Note: the PDK is modified. The flow below ran on IHP SG13G2 with a modified .lib file, in which the cells' delays, pin capacitances and power were randomly rescaled. The results are therefore not those of the original IHP SG13G2. The other PDK files (.lef, .gds, wire RC) are unchanged.

`config.mk`:
```
export PLATFORM = ihp-sg13g2
export DESIGN_NAME = alu_issue_ctrl
export DESIGN_NICKNAME = d
export VERILOG_FILES = /design/src/rtl/alu_issue_ctrl_pkg.sv /design/src/rtl/alu_issue_decode.sv /design/src/rtl/alu_issue_ctrl.sv
export SDC_FILE = /design/constraint.sdc
export NUM_CORES = 1
export LEC_CHECK = 0
export ABC_CLOCK_PERIOD_IN_PS = 6100
export BUFFER_PORTS_ARGS = -buffer_cell sg13g2_buf_4
export CAP_MARGIN = 40
export CORE_ASPECT_RATIO = 1.4
export CORE_MARGIN = 18
export CORE_UTILIZATION = 55
export CTS_CLUSTER_SIZE = 6
export DETAILED_ROUTE_END_ITERATION = 10
export LIB_FILES = /design/modified/sg13g2_stdcell_typ_1p20V_25C.lib
export PLACE_DENSITY = 0.91
export SLEW_MARGIN = 20
export SYNTH_ARGS = -nofsm -noshare
export SYNTH_HDL_FRONTEND = slang
export SYNTH_HIERARCHICAL = 1
export SYNTH_SLANG_ARGS = --single-unit
```
`constraint.sdc`:
```
create_clock -name CLK -period 6.1 [get_ports CLK]
set_input_delay 0.305 -clock CLK [delete_from_list [all_inputs] [get_ports CLK]]
set_output_delay 0.305 -clock CLK [all_outputs]
set_load 0.01 [all_outputs]
```
`src/rtl/alu_issue_ctrl_pkg.sv`:
```
// Shared encodings for the ALU issue controller: opcodes, funct codes,
// ALU operation codes, operand-select and FSM state types.
package alu_issue_ctrl_pkg;

  localparam logic [5:0] OPC_RTYPE = 6'h00;
  localparam logic [5:0] OPC_ADDI  = 6'h08;
  localparam logic [5:0] OPC_SLTI  = 6'h0A;
  localparam logic [5:0] OPC_ANDI  = 6'h0C;
  localparam logic [5:0] OPC_ORI   = 6'h0D;
  localparam logic [5:0] OPC_LUI   = 6'h0F;
  localparam logic [5:0] OPC_MULI  = 6'h1D;

  localparam logic [5:0] FN_SLL = 6'h01;
  localparam logic [5:0] FN_SRL = 6'h02;
  localparam logic [5:0] FN_ADD = 6'h20;
  localparam logic [5:0] FN_SUB = 6'h22;
  localparam logic [5:0] FN_AND = 6'h24;
  localparam logic [5:0] FN_OR  = 6'h25;
  localparam logic [5:0] FN_NOR = 6'h27;
  localparam logic [5:0] FN_SLT = 6'h2A;
  localparam logic [5:0] FN_MUL = 6'h2C;

  localparam logic [5:0] OPRN_NONE = 6'd0;
  localparam logic [5:0] OPRN_ADD  = 6'd1;
  localparam logic [5:0] OPRN_SUB  = 6'd2;
  localparam logic [5:0] OPRN_MUL  = 6'd3;
  localparam logic [5:0] OPRN_SRL  = 6'd4;
  localparam logic [5:0] OPRN_SLL  = 6'd5;
  localparam logic [5:0] OPRN_AND  = 6'd6;
  localparam logic [5:0] OPRN_OR   = 6'd7;
  localparam logic [5:0] OPRN_NOR  = 6'd8;
  localparam logic [5:0] OPRN_SLT  = 6'd9;

  // lui is executed as a left shift of the immediate by this amount
  localparam int LUI_SHIFT = 16;

  typedef enum logic [1:0] {
    ST_IDLE = 2'd0,
    ST_EXEC = 2'd1,
    ST_WB   = 2'd2
  } state_t;

  typedef enum logic {
    OP1_RS  = 1'b0,
    OP1_IMM = 1'b1
  } op1_sel_t;

  typedef enum logic [1:0] {
    OP2_RT  = 2'd0,
    OP2_IMM = 2'd1,
    OP2_C16 = 2'd2
  } op2_sel_t;

endpackage

```
`src/rtl/alu_issue_decode.sv`:
```
// Combinational instruction decoder: opcode/funct to ALU operation, operand
// selects, extended immediate, destination register and illegal flag.
module alu_issue_decode
  import alu_issue_ctrl_pkg::*;
#(
  parameter int DATA_W     = 32,
  parameter int REG_ADDR_W = 5
) (
  input  logic [31:0]           i_instr,
  output logic [5:0]            o_oprn,
  output op1_sel_t              o_op1_sel,
  output op2_sel_t              o_op2_sel,
  output logic [DATA_W-1:0]     o_imm,
  output logic [REG_ADDR_W-1:0] o_rs,
  output logic [REG_ADDR_W-1:0] o_rt,
  output logic [REG_ADDR_W-1:0] o_dest,
  output logic                  o_illegal
);

  logic [5:0]  w_opcode;
  logic [5:0]  w_funct;
  logic [4:0]  w_shamt;
  logic [15:0] w_imm16;
  logic [DATA_W-1:0] w_imm_sext;
  logic [DATA_W-1:0] w_imm_zext;
  logic [DATA_W-1:0] w_shamt_zext;

  assign w_opcode     = i_instr[31:26];
  assign w_funct      = i_instr[5:0];
  assign w_shamt      = i_instr[10:6];
  assign w_imm16      = i_instr[15:0];
  assign w_imm_sext   = {{(DATA_W-16){w_imm16[15]}}, w_imm16};
  assign w_imm_zext   = {{(DATA_W-16){1'b0}}, w_imm16};
  assign w_shamt_zext = {{(DATA_W-5){1'b0}}, w_shamt};

  assign o_rs = REG_ADDR_W'(i_instr[25:21]);
  assign o_rt = REG_ADDR_W'(i_instr[20:16]);

  always_comb begin
    o_oprn    = OPRN_NONE;
    o_op1_sel = OP1_RS;
    o_op2_sel = OP2_RT;
    o_imm     = w_imm_sext;
    o_dest    = REG_ADDR_W'(i_instr[20:16]);
    o_illegal = 1'b0;
    unique case (w_opcode)
      OPC_RTYPE: begin
        o_dest = REG_ADDR_W'(i_instr[15:11]);
        o_imm  = w_shamt_zext;
        unique case (w_funct)
          FN_ADD:  o_oprn = OPRN_ADD;
          FN_SUB:  o_oprn = OPRN_SUB;
          FN_MUL:  o_oprn = OPRN_MUL;
          FN_AND:  o_oprn = OPRN_AND;
          FN_OR:   o_oprn = OPRN_OR;
          FN_NOR:  o_oprn = OPRN_NOR;
          FN_SLT:  o_oprn = OPRN_SLT;
          FN_SRL: begin
            o_oprn    = OPRN_SRL;
            o_op2_sel = OP2_IMM;
          end
          FN_SLL: begin
            o_oprn    = OPRN_SLL;
            o_op2_sel = OP2_IMM;
          end
          default: o_illegal = 1'b1;
        endcase
      end
      OPC_ADDI: begin
        o_oprn    = OPRN_ADD;
        o_op2_sel = OP2_IMM;
      end
      OPC_MULI: begin
        o_oprn    = OPRN_MUL;
        o_op2_sel = OP2_IMM;
      end
      OPC_SLTI: begin
        o_oprn    = OPRN_SLT;
        o_op2_sel = OP2_IMM;
      end
      OPC_ANDI: begin
        o_oprn    = OPRN_AND;
        o_op2_sel = OP2_IMM;
        o_imm     = w_imm_zext;
      end
      OPC_ORI: begin
        o_oprn    = OPRN_OR;
        o_op2_sel = OP2_IMM;
        o_imm     = w_imm_zext;
      end
      OPC_LUI: begin
        o_oprn    = OPRN_SLL;
        o_op1_sel = OP1_IMM;
        o_op2_sel = OP2_C16;
        o_imm     = w_imm_zext;
      end
      default: o_illegal = 1'b1;
    endcase
  end

endmodule

```
`src/rtl/alu_issue_ctrl.sv`:
```
// Execute-stage sequencer feeding a combinational 32-bit ALU and the register
// file write port. Optional operand forwarding: define ALU_ISSUE_BYPASS_EN.
module alu_issue_ctrl
  import alu_issue_ctrl_pkg::*;
#(
  parameter int DATA_W     = 32,
  parameter int REG_ADDR_W = 5
) (
  input  logic                  CLK,
  input  logic                  RST,
  input  logic                  INSTR_VALID,
  output logic                  INSTR_READY,
  input  logic [31:0]           INSTR,
  input  logic [DATA_W-1:0]     RS_DATA,
  input  logic [DATA_W-1:0]     RT_DATA,
  output logic [DATA_W-1:0]     ALU_OP1,
  output logic [DATA_W-1:0]     ALU_OP2,
  output logic [5:0]            ALU_OPRN,
  input  logic [DATA_W-1:0]     ALU_RESULT,
  input  logic [31:0]           ALU_ZERO,
  output logic                  WB_VALID,
  input  logic                  WB_READY,
  output logic [REG_ADDR_W-1:0] WB_ADDR,
  output logic [DATA_W-1:0]     WB_DATA,
  output logic                  WB_ZERO,
  output logic                  ILLEGAL
);

  localparam logic [DATA_W-1:0] C_LUI_SHIFT = DATA_W'(LUI_SHIFT);

  state_t                  r_state;
  logic                    r_instr_ready;
  logic [DATA_W-1:0]       r_op1;
  logic [DATA_W-1:0]       r_op2;
  logic [5:0]              r_oprn;
  logic [REG_ADDR_W-1:0]   r_dest;
  logic                    r_wb_valid;
  logic [REG_ADDR_W-1:0]   r_wb_addr;
  logic [DATA_W-1:0]       r_wb_data;
  logic                    r_wb_zero;
  logic                    r_illegal;

  logic [5:0]              w_oprn;
  op1_sel_t                w_op1_sel;
  op2_sel_t                w_op2_sel;
  logic [DATA_W-1:0]       w_imm;
  logic [REG_ADDR_W-1:0]   w_rs;
  logic [REG_ADDR_W-1:0]   w_rt;
  logic [REG_ADDR_W-1:0]   w_dest;
  logic                    w_illegal;
  logic [DATA_W-1:0]       w_rs_val;
  logic [DATA_W-1:0]       w_rt_val;
  logic [DATA_W-1:0]       w_op1;
  logic [DATA_W-1:0]       w_op2;
  logic                    w_accept;
  logic                    w_wb_fire;
  logic                    w_unused;

  alu_issue_decode #(
    .DATA_W     (DATA_W),
    .REG_ADDR_W (REG_ADDR_W)
  ) u_decode (
    .i_instr   (INSTR),
    .o_oprn    (w_oprn),
    .o_op1_sel (w_op1_sel),
    .o_op2_sel (w_op2_sel),
    .o_imm     (w_imm),
    .o_rs      (w_rs),
    .o_rt      (w_rt),
    .o_dest    (w_dest),
    .o_illegal (w_illegal)
  );

  assign w_accept  = INSTR_VALID && r_instr_ready;
  assign w_wb_fire = r_wb_valid && WB_READY;

`ifdef ALU_ISSUE_BYPASS_EN
  logic                  r_fwd_valid;
  logic [REG_ADDR_W-1:0] r_fwd_addr;
  logic [DATA_W-1:0]     r_fwd_data;
  logic                  w_fwd_rs;
  logic                  w_fwd_rt;

  // Remembers the most recent result handed to the register file
  always_ff @(posedge CLK or posedge RST) begin
    if (RST) begin
      r_fwd_valid <= 1'b0;
      r_fwd_addr  <= '0;
      r_fwd_data  <= '0;
    end else if (w_wb_fire) begin
      r_fwd_valid <= 1'b1;
      r_fwd_addr  <= r_wb_addr;
      r_fwd_data  <= r_wb_data;
    end
  end

  assign w_fwd_rs = r_fwd_valid && (r_fwd_addr != '0) && (r_fwd_addr == w_rs);
  assign w_fwd_rt = r_fwd_valid && (r_fwd_addr != '0) && (r_fwd_addr == w_rt);
  assign w_rs_val = w_fwd_rs ? r_fwd_data : RS_DATA;
  assign w_rt_val = w_fwd_rt ? r_fwd_data : RT_DATA;
  assign w_unused = ^ALU_ZERO[31:1];
`else
  assign w_rs_val = RS_DATA;
  assign w_rt_val = RT_DATA;
  assign w_unused = ^{ALU_ZERO[31:1], w_rs, w_rt};
`endif

  always_comb begin
    w_op1 = (w_op1_sel == OP1_IMM) ? w_imm : w_rs_val;
    unique case (w_op2_sel)
      OP2_IMM: w_op2 = w_imm;
      OP2_C16: w_op2 = C_LUI_SHIFT;
      default: w_op2 = w_rt_val;
    endcase
  end

  always_ff @(posedge CLK or posedge RST) begin
    if (RST) begin
      r_state       <= ST_IDLE;
      r_instr_ready <= 1'b1;
      r_op1         <= '0;
      r_op2         <= '0;
      r_oprn        <= OPRN_NONE;
      r_dest        <= '0;
      r_wb_valid    <= 1'b0;
      r_wb_addr     <= '0;
      r_wb_data     <= '0;
      r_wb_zero     <= 1'b0;
      r_illegal     <= 1'b0;
    end else begin
      r_illegal <= 1'b0;
      unique case (r_state)
        ST_IDLE: begin
          if (w_accept) begin
            if (w_illegal) begin
              r_illegal <= 1'b1;
            end else begin
              r_op1         <= w_op1;
              r_op2         <= w_op2;
              r_oprn        <= w_oprn;
              r_dest        <= w_dest;
              r_instr_ready <= 1'b0;
              r_state       <= ST_EXEC;
            end
          end
        end
        ST_EXEC: begin
          r_wb_data <= ALU_RESULT;
          r_wb_zero <= ALU_ZERO[0];
          // Writes to register 0 are dropped, so no handshake is offered
          if (r_dest != '0) begin
            r_wb_addr  <= r_dest;
            r_wb_valid <= 1'b1;
            r_state    <= ST_WB;
          end else begin
            r_instr_ready <= 1'b1;
            r_state       <= ST_IDLE;
          end
        end
        ST_WB: begin
          if (w_wb_fire) begin
            r_wb_valid    <= 1'b0;
            r_instr_ready <= 1'b1;
            r_state       <= ST_IDLE;
          end
        end
        default: begin
          r_wb_valid    <= 1'b0;
          r_instr_ready <= 1'b1;
          r_state       <= ST_IDLE;
        end
      endcase
    end
  end

  assign INSTR_READY = r_instr_ready;
  assign ALU_OP1     = r_op1;
  assign ALU_OP2     = r_op2;
  assign ALU_OPRN    = r_oprn;
  assign WB_VALID    = r_wb_valid;
  assign WB_ADDR     = r_wb_addr;
  assign WB_DATA     = r_wb_data;
  assign WB_ZERO     = r_wb_zero;
  assign ILLEGAL     = r_illegal;

endmodule

```
`ihp-sg13g2_excerpts/config.mk`:
```
# Excerpt of ihp-sg13g2/config.mk
# The design's config.mk overrides what is set with ?=.
export DONT_USE_CELLS += \
sg13g2_lgcp_1 \
sg13g2_sighold \
sg13g2_slgcp_1 \
sg13g2_dfrbp_2
export IO_PLACER_V ?= Metal2
export IO_PLACER_H ?= Metal3
export CORE_MARGIN ?= 17.5
export PLACE_DENSITY ?= 0.65
export MIN_ROUTING_LAYER    ?= Metal2
export MAX_ROUTING_LAYER    ?= Metal5
```
`ihp-sg13g2_excerpts/tech.lef`:
```
# Excerpt of ihp-sg13g2/lef/sg13g2_tech.lef
LAYER Metal1
  TYPE ROUTING ;
  DIRECTION HORIZONTAL ;
  PITCH 0.42 ;
  WIDTH 0.16 ;
END Metal1
LAYER Metal2
  TYPE ROUTING ;
  DIRECTION VERTICAL ;
  PITCH 0.48 ;
  WIDTH 0.20 ;
END Metal2
LAYER Metal3
  TYPE ROUTING ;
  DIRECTION HORIZONTAL ;
  PITCH 0.42 ;
  WIDTH 0.20 ;
END Metal3
LAYER Metal4
  TYPE ROUTING ;
  DIRECTION VERTICAL ;
  PITCH 0.48 ;
  WIDTH 0.20 ;
END Metal4
LAYER Metal5
  TYPE ROUTING ;
  DIRECTION HORIZONTAL ;
  PITCH 0.42 ;
  WIDTH 0.20 ;
END Metal5
# Excerpt of ihp-sg13g2/lef/sg13g2_stdcell.lef
SITE CoreSite
  CLASS CORE ;
  SIZE 0.48 BY 3.78 ;
END CoreSite
```
`ihp-sg13g2_excerpts/setRC.tcl`:
```
# Excerpt of ihp-sg13g2/setRC.tcl
# Resistance in kohm and capacitance in pF, per um of wire. Final timing uses extracted values instead.
set_layer_rc -layer Metal2 -resistance 2.53519E-03 -capacitance 1.69121E-04
set_layer_rc -layer Metal3 -resistance 1.54329E-03 -capacitance 1.82832E-04
set_layer_rc -layer Metal4 -resistance 6.31424E-04 -capacitance 1.66454E-04
set_layer_rc -layer Metal5 -resistance 6.84051E-04 -capacitance 8.57431E-05
set_wire_rc -signal -resistance 2.07259E-03 -capacitance 1.73072E-04
set_wire_rc -clock -resistance 2.48603E-03 -capacitance 1.44812E-04
```
`ihp-sg13g2_excerpts/modified/cells.lib`:
```
/* modified .lib: these are not the original PDK's values */
/* Excerpt of the modified library that the flow read. It holds, for a selection of cell families,
   the type with the most total area after synthesis. It also covers part of the worst setup path
   after synthesis. Delay tables are given for some arcs of that path, cut to the rows and columns
   near its slews and loads. Of an arc's conditions, only those that set its delay on the path are
   kept. The other tables are samples, cut to their first index points. Other cells, attributes and
   tables are omitted. */
/* /design/modified/sg13g2_stdcell_typ_1p20V_25C.lib (modified) */
library (sg13g2_stdcell_typ_1p20V_25C) {
  delay_model : table_lookup;
  capacitive_load_unit (1,pf);
  leakage_power_unit : "1pW";
  time_unit : "1ns";
  voltage_unit : "1V";
  nom_voltage : 1.2;
  power_lut_template (POWER_7x7ds1) {
    variable_1 : input_transition_time;
    variable_2 : total_output_net_capacitance;
  }
  lu_table_template (TIMING_DELAY_7x7ds1) {
    variable_1 : input_net_transition;
    variable_2 : total_output_net_capacitance;
  }
  power_lut_template (passive_POWER_7x1ds1) {
    variable_1 : input_transition_time;
  }
  cell (sg13g2_a22oi_1) {
    area : 10.8486;
    cell_leakage_power : 209.686;
    pin (Y) {
      direction : "output";
      function : "!((A1*A2)+(B1*B2))";
      timing () {
        related_pin : "A1";
        timing_sense : negative_unate;
        timing_type : combinational;
        cell_rise (TIMING_DELAY_7x7ds1) {
          index_1 ("0.0186, 0.0966, 0.174");
          index_2 ("0.001, 0.0234");
          values ( \
            "0.052453, 0.179983", \
            "0.0795672, 0.21229", \
            "0.095691, 0.239182" \
          );
        }
      }
    }
    pin (A1) {
      direction : "input";
      capacitance : 0.00238978;
      rise_capacitance : 0.00237204;
      fall_capacitance : 0.00240752;
    }
    pin (A2) {
      direction : "input";
      capacitance : 0.00238368;
      rise_capacitance : 0.00242324;
      fall_capacitance : 0.00234413;
    }
    pin (B1) {
      direction : "input";
      capacitance : 0.00233916;
      rise_capacitance : 0.00244479;
      fall_capacitance : 0.00223354;
    }
    pin (B2) {
      direction : "input";
      capacitance : 0.00232185;
      rise_capacitance : 0.00237067;
      fall_capacitance : 0.00227304;
    }
  }
  cell (sg13g2_and2_1) {
    area : 9.072;
    cell_leakage_power : 172.013;
    pin (X) {
      direction : "output";
      function : "(A*B)";
      timing () {
        related_pin : "A";
        timing_sense : positive_unate;
        timing_type : combinational;
        cell_rise (TIMING_DELAY_7x7ds1) {
          index_1 ("0.0186, 0.0966");
          index_2 ("0.001, 0.0234, 0.039");
          values ( \
            "0.0616567, 0.125626, 0.16627", \
            "0.0915931, 0.156468, 0.197041" \
          );
        }
      }
    }
    pin (A) {
      direction : "input";
      capacitance : 0.00226288;
      rise_capacitance : 0.00226449;
      fall_capacitance : 0.00226126;
    }
    pin (B) {
      direction : "input";
      capacitance : 0.00225715;
      rise_capacitance : 0.00230465;
      fall_capacitance : 0.00220964;
    }
  }
  cell (sg13g2_buf_1) {
    area : 7.2576;
    cell_leakage_power : 151.134;
    pin (X) {
      direction : "output";
      function : "A";
    }
    pin (A) {
      direction : "input";
      capacitance : 0.00190125;
      rise_capacitance : 0.00192589;
      fall_capacitance : 0.0018766;
    }
  }
  cell (sg13g2_buf_16) {
    area : 45.36;
    pin (X) {
      direction : "output";
      function : "A";
      timing () {
        related_pin : "A";
        timing_sense : positive_unate;
        timing_type : combinational;
        cell_rise (TIMING_DELAY_7x7ds1) {
          index_1 ("0.0186, 0.0966");
          index_2 ("0.001, 0.3744");
          values ( \
            "0.0486936, 0.11305", \
            "0.0814407, 0.146835" \
          );
        }
      }
    }
    pin (A) {
      direction : "input";
      capacitance : 0.0143219;
      rise_capacitance : 0.0145621;
      fall_capacitance : 0.0140818;
    }
  }
  cell (sg13g2_dfrbpq_1) {
    area : 48.9888;
    cell_leakage_power : 1220.13;
    pin (Q) {
      direction : "output";
      function : "IQ";
      timing () {
        related_pin : "CLK";
        timing_sense : non_unate;
        timing_type : rising_edge;
        cell_rise (TIMING_DELAY_7x7ds1) {
          index_1 ("0.0186, 0.0966");
          index_2 ("0.001, 0.0234");
          values ( \
            "0.148496, 0.210478", \
            "0.184189, 0.246717" \
          );
        }
      }
    }
    pin (CLK) {
      direction : "input";
      capacitance : 0.00210496;
      rise_capacitance : 0.00225671;
      fall_capacitance : 0.00192791;
      internal_power () {
        rise_power (passive_POWER_7x1ds1) {
          index_1 ("0.0186, 0.0966");
          values ( \
            "0.0100526, 0.00970106" \
          );
        }
      }
    }
    pin (D) {
      direction : "input";
      capacitance : 0.00107891;
      rise_capacitance : 0.00107124;
      fall_capacitance : 0.00108659;
    }
    pin (RESET_B) {
      direction : "input";
      capacitance : 0.00386586;
      rise_capacitance : 0.00387341;
      fall_capacitance : 0.00385957;
    }
    ff (IQ,IQN) {
      clear : "RESET_B'";
      clocked_on : "CLK";
      next_state : "D";
    }
  }
  cell (sg13g2_inv_1) {
    area : 5.4432;
    cell_leakage_power : 86.9444;
    pin (Y) {
      direction : "output";
      function : "!(A)";
    }
    pin (A) {
      direction : "input";
      capacitance : 0.00260938;
      rise_capacitance : 0.00265647;
      fall_capacitance : 0.0025623;
    }
  }
  cell (sg13g2_inv_8) {
    area : 18.144;
    pin (Y) {
      direction : "output";
      function : "!(A)";
      timing () {
        related_pin : "A";
        timing_sense : negative_unate;
        timing_type : combinational;
        cell_rise (TIMING_DELAY_7x7ds1) {
          index_1 ("0.0186, 0.0966");
          index_2 ("0.001, 0.1872");
          values ( \
            "0.0182915, 0.0947832", \
            "0.0336556, 0.142257" \
          );
        }
      }
    }
    pin (A) {
      direction : "input";
      capacitance : 0.0204301;
      rise_capacitance : 0.0207954;
      fall_capacitance : 0.0200649;
    }
  }
  cell (sg13g2_mux2_1) {
    area : 18.144;
    cell_leakage_power : 524.702;
    pin (X) {
      direction : "output";
      function : "(!S*A0)+(S*A1)";
      timing () {
        related_pin : "S";
        timing_sense : negative_unate;
        timing_type : combinational;
        when : "(A0 * !A1)";
        cell_fall (TIMING_DELAY_7x7ds1) {
          index_1 ("0.0186, 0.0966");
          index_2 ("0.001, 0.0234");
          values ( \
            "0.112272, 0.165794", \
            "0.139314, 0.192778" \
          );
        }
      }
      internal_power () {
        related_pin : "S";
        rise_power (POWER_7x7ds1) {
          index_1 ("0.0186, 0.0966");
          index_2 ("0.001, 0.0234, 0.039");
          values ( \
            "0.00916754, 0.00955194, 0.00957972", \
            "0.00907528, 0.0094402, 0.00949918" \
          );
        }
      }
    }
    pin (A0) {
      direction : "input";
      capacitance : 0.00208541;
      rise_capacitance : 0.00211726;
      fall_capacitance : 0.00205356;
    }
    pin (A1) {
      direction : "input";
      capacitance : 0.00216346;
      rise_capacitance : 0.00219518;
      fall_capacitance : 0.00213174;
    }
    pin (S) {
      direction : "input";
      capacitance : 0.00378773;
      rise_capacitance : 0.00382244;
      fall_capacitance : 0.00375302;
    }
  }
  cell (sg13g2_nand2_2) {
    area : 10.8864;
    pin (Y) {
      direction : "output";
      function : "!(A*B)";
      timing () {
        related_pin : "B";
        timing_sense : negative_unate;
        timing_type : combinational;
        cell_fall (TIMING_DELAY_7x7ds1) {
          index_1 ("0.174, 0.3294, 0.6408");
          index_2 ("0.001, 0.0468, 0.078");
          values ( \
            "0.0664827, 0.189601, 0.255639", \
            "0.0821914, 0.238291, 0.312256", \
            "0.1026, 0.314411, 0.405223" \
          );
        }
      }
    }
    pin (A) {
      direction : "input";
      capacitance : 0.00492063;
      rise_capacitance : 0.00500211;
      fall_capacitance : 0.00483915;
    }
    pin (B) {
      direction : "input";
      capacitance : 0.00502755;
      rise_capacitance : 0.00523803;
      fall_capacitance : 0.00481708;
    }
  }
  cell (sg13g2_nand3b_1) {
    area : 12.7008;
    cell_leakage_power : 254.25;
    pin (Y) {
      direction : "output";
      function : "!(!A_N*B*C)";
    }
    pin (A_N) {
      direction : "input";
      capacitance : 0.00195585;
      rise_capacitance : 0.00198222;
      fall_capacitance : 0.00192948;
    }
    pin (B) {
      direction : "input";
      capacitance : 0.00261632;
      rise_capacitance : 0.00270934;
      fall_capacitance : 0.00252329;
    }
    pin (C) {
      direction : "input";
      capacitance : 0.00263106;
      rise_capacitance : 0.00273781;
      fall_capacitance : 0.00252431;
    }
  }
  cell (sg13g2_nor2b_1) {
    area : 9.072;
    cell_leakage_power : 291.778;
    pin (Y) {
      direction : "output";
      function : "!(A+!B_N)";
      internal_power () {
        related_pin : "B_N";
        rise_power (POWER_7x7ds1) {
          index_1 ("0.0186, 0.0966, 0.174");
          index_2 ("0.001, 0.0234");
          values ( \
            "0.00318706, 0.00330924", \
            "0.00311429, 0.00327067", \
            "0.00308993, 0.00323356" \
          );
        }
      }
    }
    pin (A) {
      direction : "input";
      capacitance : 0.00233878;
      rise_capacitance : 0.0023979;
      fall_capacitance : 0.00227966;
    }
    pin (B_N) {
      direction : "input";
      capacitance : 0.00181274;
      rise_capacitance : 0.0018369;
      fall_capacitance : 0.00178859;
    }
  }
  cell (sg13g2_nor4_1) {
    area : 10.8864;
    pin (Y) {
      direction : "output";
      function : "!(A+B+C+D)";
      timing () {
        related_pin : "A";
        timing_sense : negative_unate;
        timing_type : combinational;
        cell_fall (TIMING_DELAY_7x7ds1) {
          index_1 ("0.0186, 0.0966, 0.174");
          index_2 ("0.001, 0.0234, 0.039");
          values ( \
            "0.0394944, 0.112817, 0.160553", \
            "0.085717, 0.176962, 0.226887", \
            "0.114355, 0.227373, 0.28454" \
          );
        }
      }
    }
    pin (A) {
      direction : "input";
      capacitance : 0.0023894;
      rise_capacitance : 0.00236192;
      fall_capacitance : 0.00241687;
    }
    pin (B) {
      direction : "input";
      capacitance : 0.0024024;
      rise_capacitance : 0.0023951;
      fall_capacitance : 0.0024097;
    }
    pin (C) {
      direction : "input";
      capacitance : 0.00237786;
      rise_capacitance : 0.00238894;
      fall_capacitance : 0.00236678;
    }
    pin (D) {
      direction : "input";
      capacitance : 0.00226607;
      rise_capacitance : 0.00233957;
      fall_capacitance : 0.00219258;
    }
  }
  cell (sg13g2_o21ai_1) {
    area : 9.072;
    cell_leakage_power : 300.137;
    pin (Y) {
      direction : "output";
      function : "!((A1+A2)*B1)";
      timing () {
        related_pin : "A1";
        timing_sense : negative_unate;
        timing_type : combinational;
        cell_rise (TIMING_DELAY_7x7ds1) {
          index_1 ("0.0186, 0.0966");
          index_2 ("0.001, 0.0234, 0.039");
          values ( \
            "0.0802098, 0.268352, 0.397181", \
            "0.114418, 0.307238, 0.436406" \
          );
        }
      }
    }
    pin (A1) {
      direction : "input";
      capacitance : 0.00252866;
      rise_capacitance : 0.00259813;
      fall_capacitance : 0.00245919;
    }
    pin (A2) {
      direction : "input";
      capacitance : 0.00250545;
      rise_capacitance : 0.00264566;
      fall_capacitance : 0.00236525;
    }
    pin (B1) {
      direction : "input";
      capacitance : 0.00240722;
      rise_capacitance : 0.00247472;
      fall_capacitance : 0.00233973;
    }
  }
  cell (sg13g2_or2_1) {
    area : 9.072;
    cell_leakage_power : 218.3;
    pin (X) {
      direction : "output";
      function : "(A+B)";
    }
    pin (A) {
      direction : "input";
      capacitance : 0.00266625;
      rise_capacitance : 0.00265604;
      fall_capacitance : 0.00267645;
    }
    pin (B) {
      direction : "input";
      capacitance : 0.00248089;
      rise_capacitance : 0.00253688;
      fall_capacitance : 0.00242489;
    }
  }
  cell (sg13g2_or4_2) {
    area : 16.3296;
    pin (X) {
      direction : "output";
      function : "(A+B+C+D)";
      timing () {
        related_pin : "C";
        timing_sense : positive_unate;
        timing_type : combinational;
        cell_fall (TIMING_DELAY_7x7ds1) {
          index_1 ("0.0186, 0.0966");
          index_2 ("0.001, 0.0468");
          values ( \
            "0.177814, 0.266326", \
            "0.199537, 0.288112" \
          );
        }
      }
    }
    pin (A) {
      direction : "input";
      capacitance : 0.00277335;
      rise_capacitance : 0.00278489;
      fall_capacitance : 0.00276181;
    }
    pin (B) {
      direction : "input";
      capacitance : 0.00269474;
      rise_capacitance : 0.00272942;
      fall_capacitance : 0.00266006;
    }
    pin (C) {
      direction : "input";
      capacitance : 0.00266058;
      rise_capacitance : 0.0027132;
      fall_capacitance : 0.00260796;
    }
    pin (D) {
      direction : "input";
      capacitance : 0.0025683;
      rise_capacitance : 0.00268185;
      fall_capacitance : 0.00245478;
    }
  }
  cell (sg13g2_tielo) {
    area : 7.2576;
    cell_leakage_power : 113.961;
    pin (L_LO) {
      direction : "output";
      function : "0";
    }
  }
  cell (sg13g2_xor2_1) {
    area : 14.5152;
    cell_leakage_power : 371.482;
    pin (X) {
      direction : "output";
      function : "(A^B)";
      timing () {
        related_pin : "A";
        timing_sense : non_unate;
        timing_type : combinational;
        cell_rise (TIMING_DELAY_7x7ds1) {
          index_1 ("0.0186, 0.0966, 0.174");
          index_2 ("0.001, 0.0234");
          values ( \
            "0.0569644, 0.184947", \
            "0.0847194, 0.217054", \
            "0.101704, 0.244081" \
          );
        }
      }
    }
    pin (A) {
      direction : "input";
      capacitance : 0.00574527;
      rise_capacitance : 0.00581365;
      fall_capacitance : 0.00567688;
    }
    pin (B) {
      direction : "input";
      capacitance : 0.00513561;
      rise_capacitance : 0.00521677;
      fall_capacitance : 0.00505445;
    }
  }
}
```
# results with the modified .lib
== The excerpt's cells in the synthesized netlist ==
Instances and area
  dfrbpq_1: count 118, area of all instances 5780.7 um^2
  mux2_1: count 198, area of all instances 3592.5 um^2
  nor2b_1: count 33, area of all instances 299.4 um^2
  buf_1: count 40, area of all instances 290.3 um^2
  buf_16: count 5, area of all instances 226.8 um^2
  o21ai_1: count 17, area of all instances 154.2 um^2
  and2_1: count 14, area of all instances 127.0 um^2
  inv_1: count 16, area of all instances 87.1 um^2
  nand3b_1: count 6, area of all instances 76.2 um^2
  a22oi_1: count 4, area of all instances 43.4 um^2
  or2_1: count 4, area of all instances 36.3 um^2
  nor4_1: count 3, area of all instances 32.7 um^2
  xor2_1: count 2, area of all instances 29.0 um^2
  inv_8: count 1, area of all instances 18.1 um^2
  or4_2: count 1, area of all instances 16.3 um^2
  nand2_2: count 1, area of all instances 10.9 um^2
  tielo: count 1, area of all instances 7.3 um^2
  other types (19): count 68, area of all instances 860.0 um^2
  total: count 532, area of all instances 11688.2 um^2

== Slew, load and delay along the worst setup path after synthesis ==
Ideal clock, no wire load.
Launch
  kind: in2reg
  input arrival: 0.3050 ns
Arcs
  nor4_2: timing arc A->Y, edge in and out fall->rise, slew at the input 0.0000 ns, fanout 4, load capacitance 0.0131 pF, arc delay 0.2381 ns
  nand2_2: timing arc B->Y, edge in and out rise->fall, slew at the input 0.2272 ns, fanout 5, load capacitance 0.0135 pF, arc delay 0.1085 ns
  nor4_2: timing arc B->Y, edge in and out fall->rise, slew at the input 0.0707 ns, fanout 2, load capacitance 0.0050 pF, arc delay 0.1977 ns
  nor4_1: timing arc A->Y, edge in and out rise->fall, slew at the input 0.1446 ns, fanout 2, load capacitance 0.0052 pF, arc delay 0.1230 ns
  or4_2: timing arc C->X, edge in and out fall->fall, slew at the input 0.0810 ns, fanout 2, load capacitance 0.0224 pF, arc delay 0.2366 ns
  inv_8: timing arc A->Y, edge in and out fall->rise, slew at the input 0.0713 ns, fanout 4, load capacitance 0.0365 pF, arc delay 0.0474 ns
  buf_16: timing arc A->X, edge in and out rise->rise, slew at the input 0.0392 ns, fanout 10, load capacitance 0.0812 pF, arc delay 0.0712 ns
  buf_16: timing arc A->X, edge in and out rise->rise, slew at the input 0.0302 ns, fanout 10, load capacitance 0.0382 pF, arc delay 0.0600 ns
  mux2_1: timing arc S->X, edge in and out rise->fall, slew at the input 0.0209 ns, fanout 1, load capacitance 0.0011 pF, arc delay 0.1133 ns
At the end point
  arrival: 1.5008 ns
  data required time: 5.9865 ns
  path slack: 4.4857 ns

# results with the modified .lib
==> results.json <==
{
  "ir_worst_vdd_mv": 1.52,
  "tightest_slew_ns": 0.318,
  "portBuffers": 238,
  "dp_hpwl_um": 22200,
  "syn_to_final_growth_pct": 41.2,
  "firstDrtPassIters": 5,
  "grt_pass1_vias": 5519,
  "root_buffer": "buf_8",
  "power.density_nw_per_um2": 123,
  "grt.metal3_usage": 0.177,
  "cts-resized-gates": 0,
  "taps": 0,
  "postCtsHoldBufs": 0,
  "wl_um": 32600,
  "tns_ns": 0,
  "crit_chain": "buf_4 -> nor4_2 -> nand2_2 -> nor4_2 -> nor4_1 -> or4_2 -> inv_8 -> buf_1 -> buf_1 -> buf_1 -> buf_1 -> buf_1 -> mux2_1",
  "cp.required_ns": 6.27,
  "layout.cells.non_filler": 832,
  "drive_gt1_frac": 0.373,
  "path_delay_family": "simple AND/OR/NAND/NOR gates",
  "regArea_um2": 5780,
  "combPwrFrac": 0.062,
  "cp_max_fo": 8,
  "grt.busiest_layer": "Metal2",
  "hold_viol": 0,
  "slew_viol_final": 0,
  "cp_slowest_cell": "nor4_2",
  "setup_violations": 0,
  "rr_worst_depth": 9,
  "finClkSkew_ns": 0.0113,
  "path_clk_slew_ns": 0.02,
  "drv_fanout": 1,
  "grt_pass1_wl_um": 47800,
  "die_w_um": 159,
  "place_inst": 773,
  "track_usage": 0.133,
  "ios": 275,
  "n_antenna_cell": 0,
  "cpMostUsedCell": "buf_1",
  "initial_core_util": 0.558,
  "cts_sinks": 118,
  "nNetsFinal": 988,
  "rsz0062_at_grt": "no",
  "worstHoldPathType": "in2reg",
  "status": "complete, but fails checks",
  "nFillCells": 665,
  "use_metal4": 0.00662,
  "place.gp.congestion": 0.606,
  "p_seq_frac": 0.480,
  "multiInputGateArea_um2": 4990,
  "violations": "max-fanout violations",
  "worstSetupPathType": "in2reg",
  "relSlewSlack": 0.873,
  "syn_inst": 522,
  "fmax_mhz": 449,
  "clk_latency_ns": 0.29,
  "swShare": 0.171,
  "p_clk_frac": 0.458,
  "std_cell_rows": 45,
  "cts_setup_buffers": 0,
  "grt_max_degree": 17,
  "drt-wirelength-per-cell_um": 39.2,
  "cts_buffers": 49,
  "critPathBufInv": 7,
  "use_metal2": 0.377,
  "hold_depth": 2,
  "leakage_uw": 0.871,
  "start_kind": "input port",
  "route.detailed.drc": 0,
  "tritoncts": "done",
  "worst-path-stages": 13,
  "maxCapViolations": 0,
  "htree_levels": 5,
  "coreArea_um2": 20800,
  "p_sw_uw": 345,
  "finalCriticalPeriod_ns": 2.23,
  "crit_arrival_ns": 2.40,
  "ant_nets": 0,
  "synth_area_um2": 11600,
  "vias_per_cell": 6.48,
  "antenna_found_initial": 0,
  "period_share": 0.365,
  "avgSynthCellArea_um2": 22.3,
  "p_total_uw": 2020,
  "dr.first_iter.drc_count": 457,
  "end_kind": "flop",
  "die_y_um": 208,
  "ys_warn_count": 4,
  "cts_buffer_depth": 3,
  "dieArea_um2": 33000,
  "p_int_uw": 1670,
  "overflow": 0,
  "max_stage_delay_ns": 0.29,
  "vias": 5394
}
## sequential cells by signal, summed over array words and instances, names as in the netlist
| name | flops |
|---|---|
| ALU_OP1 | 32 |
| WB_DATA | 32 |
| INSTR_READY | 1 |
| WB_ADDR | 5 |
| ILLEGAL | 1 |
| r_state | 2 |
| r_dest | 5 |
| WB_ZERO | 1 |
| ALU_OP2 | 32 |
| ALU_OPRN | 6 |
| WB_VALID | 1 |
## placed cells by master, fill, tap and decap left out, types with 2 or more instances in the layout
cell type / instances
nand3b_1: 6
buf_16: 16
or2_1: 4
mux2_1: 198
a21o_1: 3
nor4_2: 2
a21oi_1: 3
xor2_1: 2
nor2b_1: 33
nand2_1: 6
nor2_1: 9
mux2_2: 6
buf_2: 10
buf_1: 64
inv_1: 16
nand4_1: 3
buf_8: 33
nand3_1: 3
buf_4: 238
nand2b_1: 8
nor3_1: 2
nor4_1: 3
tielo: 2
dfrbpq_1: 118
and2_1: 14
o21ai_1: 17
a22oi_1: 4
## final timing paths
check,startpoint,to,slack (ns)
worst max-delay path,INSTR[26],ALU_OP2[23],3.87
worst min-delay path,ALU_RESULT[14],WB_DATA[14],0.17
worst max register to register,INSTR_READY,ALU_OP2[23],4.52
worst min register to register,ALU_OP1[3],ALU_OP1[3],0.28
max in group asynchronous,RST,ALU_OP1[0],4.86
min in group asynchronous,RST,WB_ADDR[1],0.30
## final cells by class
type                       instances  share of cell area
clock buffer                      59              0.0972
sequential                       118               0.352
multi-input combinational        334               0.304
tie                                2            0.000885
inverter                          17             0.00641
timing repair buffer             302               0.239
## stage by stage
stage	worst slack, ns	instance area, um2	hold slack, ns	utilization
floorplan	3.88	11600	0.263	-
global placement	3.71	14800	0.274	0.711
global route	3.73	16400	0.148	0.788
finish	3.87	16400	0.173	0.788
detailed placement	3.65	14800	0.274	0.711
CTS	3.91	16400	0.154	0.788
## worst register-to-register path, stage by stage (launching register included)
cell and delay [ns]:
dfrbpq_1 0.17, nand2b_1 0.10, or4_2 0.21, inv_8 0.05, buf_1 0.15, buf_1 0.19, buf_1 0.16, buf_1 0.16
buf_1 0.14, mux2_1 0.15
## layer usage
| metal | wire (um) | up-vias |
|---|---|---|
| Metal5 | 13 | - |
| Metal3 | 12800 | 221 |
| Metal4 | 1770 | 4 |
| Metal2 | 18000 | 2642 |
| Metal1 | - | 2527 |
## power by group through the flow
stage               clock (uW)  combinational (uW)  sequential, uW
floorplan                    0                55.6             979
global placement             0                 112             975
detailed placement           0                 118             975
CTS                        922                 124             970
global route               961                 134             970
finish                     925                 124             970
Note: power is estimated with default switching activity, not from simulation.
